$ cat src/rtl/pu_im_loader_pkg.sv
// ============================================================================
//  Module  : pu_im_loader_pkg
//  Brief   : Shared types and helpers for the instruction-memory loader.
//  Revision: 1.0
// ============================================================================
`default_nettype none

package pu_im_loader_pkg;

    localparam int IM_ADDR_W = 11;

    typedef enum logic [2:0] {
        ST_IDLE = 3'd0,
        ST_HDR0 = 3'd1,
        ST_HDR1 = 3'd2,
        ST_DATA = 3'd3,
        ST_CSUM = 3'd4,
        ST_DONE = 3'd5,
        ST_ERR  = 3'd6
    } state_t;

    // Where to go once both length bytes are known.
    function automatic state_t hdr_next_state(input logic [15:0] len,
                                              input logic [15:0] max_len);
        if (len > max_len) begin
            return ST_ERR;
        end
        if (len == 16'd0) begin
            return ST_CSUM;
        end
        return ST_DATA;
    endfunction

    function automatic logic is_loading(input state_t s);
        return (s == ST_HDR0) || (s == ST_HDR1) || (s == ST_DATA) || (s == ST_CSUM);
    endfunction

endpackage

`default_nettype wire

$ cat src/rtl/pu_im_loader.sv
// ============================================================================
//  Module  : pu_im_loader
//  Brief   : Framed byte stream (len16 LE, payload, XOR csum) to IM write port.
//  Revision: 1.0
// ============================================================================
`default_nettype none

module pu_im_loader
    import pu_im_loader_pkg::*;
#(
    parameter int ADDR_W    = IM_ADDR_W,
    parameter int MAX_BYTES = 2048
) (
    input  logic              clk,
    input  logic              rst,
    input  logic              start_in,
    input  logic              byte_valid_in,
    input  logic [7:0]        byte_in,
    output logic              byte_ready_out,
    output logic              we_out,
    output logic [ADDR_W-1:0] waddr_out,
    output logic [7:0]        wdata_out,
    output logic              cpu_hold_out,
    output logic              done_out,
    output logic              err_out
);

    localparam logic [15:0] MAX_LEN = 16'(MAX_BYTES);

    state_t            state_q, state_d;
    logic [15:0]       len_q, len_d;
    // One bit wider than the address so a full-size payload can be counted.
    logic [ADDR_W:0]   addr_q, addr_d;
    logic [7:0]        csum_q, csum_d;
    logic              we_q, we_d;
    logic [ADDR_W-1:0] waddr_q, waddr_d;
    logic [7:0]        wdata_q, wdata_d;

    logic              accept;
    logic [15:0]       count_next;

    assign accept     = byte_valid_in && byte_ready_out;
    assign count_next = 16'(addr_q) + 16'd1;

    always_ff @(posedge clk) begin
        if (rst) begin
            state_q <= ST_IDLE;
            len_q   <= '0;
            addr_q  <= '0;
            csum_q  <= '0;
            we_q    <= 1'b0;
            waddr_q <= '0;
            wdata_q <= '0;
        end else begin
            state_q <= state_d;
            len_q   <= len_d;
            addr_q  <= addr_d;
            csum_q  <= csum_d;
            we_q    <= we_d;
            waddr_q <= waddr_d;
            wdata_q <= wdata_d;
        end
    end

    always_comb begin
        state_d = state_q;
        len_d   = len_q;
        addr_d  = addr_q;
        csum_d  = csum_q;
        we_d    = 1'b0;
        waddr_d = waddr_q;
        wdata_d = wdata_q;

        unique case (state_q)
            ST_IDLE, ST_DONE, ST_ERR: begin
                if (start_in) begin
                    state_d = ST_HDR0;
                    len_d   = '0;
                    addr_d  = '0;
                    csum_d  = '0;
                end
            end
            ST_HDR0: begin
                if (accept) begin
                    len_d[7:0] = byte_in;
                    state_d    = ST_HDR1;
                end
            end
            ST_HDR1: begin
                if (accept) begin
                    len_d[15:8] = byte_in;
                    state_d     = hdr_next_state({byte_in, len_q[7:0]}, MAX_LEN);
                end
            end
            ST_DATA: begin
                if (accept) begin
                    csum_d  = csum_q ^ byte_in;
                    we_d    = 1'b1;
                    waddr_d = addr_q[ADDR_W-1:0];
                    wdata_d = byte_in;
                    addr_d  = addr_q + 1'b1;
                    if (count_next == len_q) begin
                        state_d = ST_CSUM;
                    end
                end
            end
            ST_CSUM: begin
                if (accept) begin
                    state_d = (byte_in == csum_q) ? ST_DONE : ST_ERR;
                end
            end
            default: begin
                state_d = ST_IDLE;
            end
        endcase
    end

    // Status flags decode straight from state so hold drops on the same edge done/err rise.
    assign byte_ready_out = is_loading(state_q);
    assign cpu_hold_out   = is_loading(state_q);
    assign done_out       = (state_q == ST_DONE);
    assign err_out        = (state_q == ST_ERR);
    assign we_out         = we_q;
    assign waddr_out      = waddr_q;
    assign wdata_out      = wdata_q;

endmodule

`default_nettype wire

$ cat config.mk
export PLATFORM = ihp-sg13g2
export DESIGN_NAME = pu_im_loader
export DESIGN_NICKNAME = d
export VERILOG_FILES = /design/src/rtl/pu_im_loader_pkg.sv /design/src/rtl/pu_im_loader.sv
export SDC_FILE = /design/constraint.sdc
export NUM_CORES = 1
export LEC_CHECK = 0
export BUFFER_PORTS_ARGS = -buffer_cell sg13g2_buf_4
export CAP_MARGIN = 20
export CORE_ASPECT_RATIO = 0.7
export CORE_MARGIN = 25
export CORE_UTILIZATION = 59
export CTS_CLUSTER_DIAMETER = 200
export DETAILED_ROUTE_END_ITERATION = 10
export GPL_TIMING_DRIVEN = 0
export PLACE_DENSITY = 0.79
export SYNTH_ARGS = -nofsm -noshare
export SYNTH_HDL_FRONTEND = slang
export SYNTH_SLANG_ARGS = --single-unit
$ cat constraint.sdc
create_clock -name clk -period 2 [get_ports clk]
set_clock_uncertainty 0.15 [all_clocks]
set_input_delay 0.2 -clock clk [delete_from_list [all_inputs] [get_ports clk]]
set_output_delay 0.2 -clock clk [all_outputs]
set_load 0.01 [all_outputs]
* After elaboration in Yosys (flattened, before gate mapping)
Cells that the tools add are included.
** Word-level totals
- Memories kept :: 0
- Latch bits :: 0
- ROM bits :: 0
- RAM bits :: 0
- Register bits after elaboration :: 59
** Operators by class
- Shift-type cells :: 0
- Multiplexer cells :: 30
- Order comparisons :: 1
- Add/subtract/negate cells :: 2
- Reductions and logical operators :: 16
- Divide/modulo/power cells :: 0
- Bitwise gates (word level) :: 2
- Equality and inequality tests :: 14
- $mul :: 0
** Operator list (count)
- $pmux 8 s2 :: 3
- $mux 3 :: 10
- $mux 12 :: 2
- $mux 8 :: 3
- $pmux 12 s2 :: 1
- $eq 13x16->1 :: 1
- $gt 16x12->1 const B :: 1
- $logic_not 16->1 :: 1
- $mux 16 :: 1
- $pmux 3 s5 :: 1
- $add 12x1->13 const B :: 1
- $add 12x1->12 const B :: 1
- $ne 2x2->1 const B :: 6
- $eq 3x3->1 const B :: 3
- $reduce_and 3->1 :: 3
- $eq 8x8->1 :: 1
- $mux 1 :: 8
- $xor 8x8->8 :: 1
- $eq 3x2->1 const B :: 2
- $reduce_and 6->1 :: 1
- $reduce_bool 2->1 :: 3
- $eq 3x1->1 const B :: 1
- $logic_not 3->1 :: 1
- $logic_or 1x1->1 :: 3
- 6 further kinds :: 6

* Logic depth before layout (Yosys ltp)
- Depth in word-level cells :: 14
- Gate-level depth with buffers :: 9
- Mapped depth without buffers :: 7

* Worst setup path before layout
Ideal clock, no wire load.
- Path type :: register -> register
- From :: register addr_q[4]
- To :: register state_q[0]
- Data required time :: 1.732 ns
- Path slack :: 0.431 ns
- Cell stages (with the launch flop) :: 9
- Arrival time :: 1.301 ns
- Setup time :: 0.118 ns
- Buffers on the path :: 1
- Cell sequence :: dfrbpq_1 -> buf_8 -> nand4_1 -> nor4_2 -> mux2_1 -> o21ai_1 -> nor4_2 -> nor2_2 -> mux2_1
** On the way
- Longest elaborated chain between the ends :: 4
** RTL lines
- from (decl) :: RTL line pu_im_loader.sv:33 : logic [ADDR_W:0] addr_q, addr_d;
- from (signal assigned) :: RTL line pu_im_loader.sv:57 : addr_q <= addr_d;
- $add 12x1->13 :: RTL line pu_im_loader.sv:43 : assign count_next = 16'(addr_q) + 16'd1;
- $eq 13x16->1 :: RTL line pu_im_loader.sv:102 : if (count_next == len_q) begin
- $ne 2x2->1 (no source line)
- $reduce_and 6->1 (no source line)
- to (signal assigned) :: RTL line pu_im_loader.sv:55 : state_q <= state_d;
- to (decl) :: RTL line pu_im_loader.sv:30 : state_t state_q, state_d;
No other way between the ends.
A chain may end at the register's enable or synchronous reset.

* Worst setup path in the final report
- From :: register addr_q[2]
- To :: register state_q[0]
The elaborated chain is that of the path after synthesis.

==> summary.txt <==
DRC - 0
CTS tree - built
Die Wd - 173 um
1st-pass router iterations - 5
Metal3 Wirelength - 6.50 mm
Count of different cell masters after synthesis - 30
CP Data Arrival Time - 1.99 ns
Worst path slowest cell - nor4_2
Initial antenna violation count - 0
Largest net degree at the start of global routing - 17
Hold Vio Cnt, Final - 0
Final Max Slew Viols - 0
F_max - 519 MHz
Pre-CTS WS - -0.0647 ns
Max-fanout violation count - 1
Grt ovf - 0
Post-layout min period - 1.93 ns
Via count - 3437
Area of the multi-input gates - 3060 um2
Routed length on Metal2 - 7.38 mm
YS warnings - 1
Worst vdd ir - 9.26 mV
First-pass GRT wire length - 23.0 mm
Hold WC Path Type - input pin to flop
Synth-to-layout area growth - 27.1%
Initial DRC Count - 346
H-tree Lvls - 4
Synth area leaders - dfrbpq_1 46%, a21oi_1 9.7%, nand2_1 7.5%
Placeable Area - 10200 um2
Nets - 584
Antenna Cells - 0
TritonCTS buffer count - 17
Antenna Nets Post-Route - 0
Final Non-Filler Cells - 575
Mapped Cells - 424
GPL Wtd Cong - 0.489
Yosys top cell area share - 0.461
Most used flip-flop cell after synthesis - dfrbpq_1
Post-synth top area cell - dfrbpq_1
Power Density - 422 nW/um2
Proportion of layout cells with a drive suffix above 1 - 0.122
Fillers - 443
Max cap viols - 0
# clock sinks - 59
Max Root-Sink Buffers - 2
Clock-pin slew on the worst setup and hold paths - 0.03 ns
Actual slew at the worst max-slew pin - 0.273 ns
Routed wl Metal4 - 903 um
Die Height - 136 um
IO Port Bufs - 33
Outcome - finished, violations left
Placed Area - 7370 um2
Setup Viol. Count Final - 0
Most common cell in the synthesized netlist - a21oi_1
Initial Utilization - 0.616
Worst hold margin - 0.0358 ns
Tot GR Track Use - 0.0873
Reg area - 2890 um2
Crit start category - flop
Ports - 36
Final WS setup - 0.0726 ns
WL/cell - 25.9 um
DP Wirelength - 11.1 mm
DR vias/cell - 5.98
N_taps - 0
Sequential fraction of the synthesis area - 0.461
Critical path cell sequence - buf_4 -> buf_1 -> and3_1 -> buf_1 -> buf_2 -> a21oi_1 -> nor4_2 -> o21ai_1 -> nor4_2 -> nor2_2 -> mux2_1
Worst Path Max Fanout - 8
Fin crit share - 0.964
Crit path capture type - flop
Post-placement cell count - 542
Die Area - 23600 um2
Standard-cell rows - 22
CP Class - flop to flop
Slew headroom - 0.891
Vias in the first global route - 3417
Root buffer cell - buf_4
Worst-Skew Late Latency - 0.33 ns
Failing checks - max-fanout violations
Syn Std Cell Area - 6270 um2
Total wire length - 14.9 mm
Syn_area_per_cell - 14.8 um2
Flops & latches, synth - 59
Worst Path Required - 2.06 ns
CP peak stage delay - 0.18 ns
LEAKAGE - 184 nW
Most frequent cells after synthesis - 67 x a21oi_1, 65 x nand2_1, 59 x dfrbpq_1
Post-route cell area - 7970 um2
## worst paths after layout
kind | startpoint | to | slack (ns) | cells after the start
min | start_in | state_q[2] | 0.04 | 4
max | addr_q[2] | state_q[0] | 0.07 | 11
min reg2reg | waddr_out[6] | waddr_out[6] | 0.15 | 2
max reg2reg | addr_q[2] | state_q[0] | 0.07 | 11
## timing repair
item	in CTS	in global routing
resized for setup	1	9
hold buffers	7	0
pin swaps	2	2
endpoints found under the setup margin	3	30
setup buffers	3	1
hold endpoints to repair	27	0
## critical path, delay by kind of cell (launching register included)
kind,cells,cell delay [ns]
flip-flops,1,0.17
AO/OA/AOI/OAI,2,0.22
buffers and inverters,4,0.52
AND/OR/NAND/NOR,4,0.57
multiplexers,1,0.15
## logic make-up (layout without fill, tap and decap cells)
kind of cell	Yosys count	in the layout	share of synthesized area
other cells	1	59	0.00116
buf+inv	40	133	0.0524
flops	59	59	0.461
compound gates	98	98	0.144
simple gates	203	203	0.284
mux	6	6	0.0174
xor+xnor	17	17	0.0394
## area by class of cell
cell class	count	area share
Multi-Input combinational cell	324	0.384
Sequential cell	59	0.363
Timing Repair Buffer	71	0.106
Tie cell	59	0.0537
Clock buffer	17	0.0492
Buffer	30	0.0344
Inverter	10	0.00683
Clock inverter	5	0.00341
## routing by layer
layer	track usage	part of all wire	up-vias
Metal2	0.223	0.50	1515
Metal1	-	-	1749
Metal5	0.00117	0.0065	-
Metal3	0.134	0.44	165
Metal4	0.00471	0.061	8
## power breakdown
group          internal, mW  switching (mW)  total, mW
Clock                 0.609           0.354      0.963
Sequential             1.69          0.0338       1.72
Combinational         0.260           0.422      0.682
## layout by cell type, fill, tap and decap left out
cell type	netlist	final
buf_1	26	47
nand2b_1	13	13
xnor2_1	7	7
buf_8	3	19
or3_1	5	5
a221oi_1	2	2
tiehi	1	59
dfrbpq_1	59	59
or2_1	3	3
o21ai_1	27	27
nor2b_1	3	3
nor4_2	3	4
nor3_1	20	20
a21o_1	1	1
a21oi_1	67	67
nand4_1	6	6
nand3_1	30	30
nor4_1	8	7
mux2_1	6	6
or4_1	2	2
and3_1	4	4
buf_2	0	8
inv_1	10	15
nor2_1	33	32
a22oi_1	1	1
dlygate4sd3_1	0	7
nor2_2	1	2
xor2_1	10	10
nand2_1	65	65
nand3b_1	3	3
and2_1	4	4
buf_4	1	37
## registers in the layout (all words and copies together), names as in the netlist
register   flops
len_q         16
csum_q         8
wdata_out      8
we_out         1
state_q        3
waddr_out     11
addr_q        12
## stage by stage
step	utilization	power, mW	setup TNS, ns
final	0.783	3.36	0
after CTS	0.780	3.35	0
after floorplan	-	2.14	0
after detailed placement	0.724	2.38	-0.164
after global placement	0.704	2.32	0
after global routing	0.783	3.50	-0.0147
(Power assumes the default switching activity.)
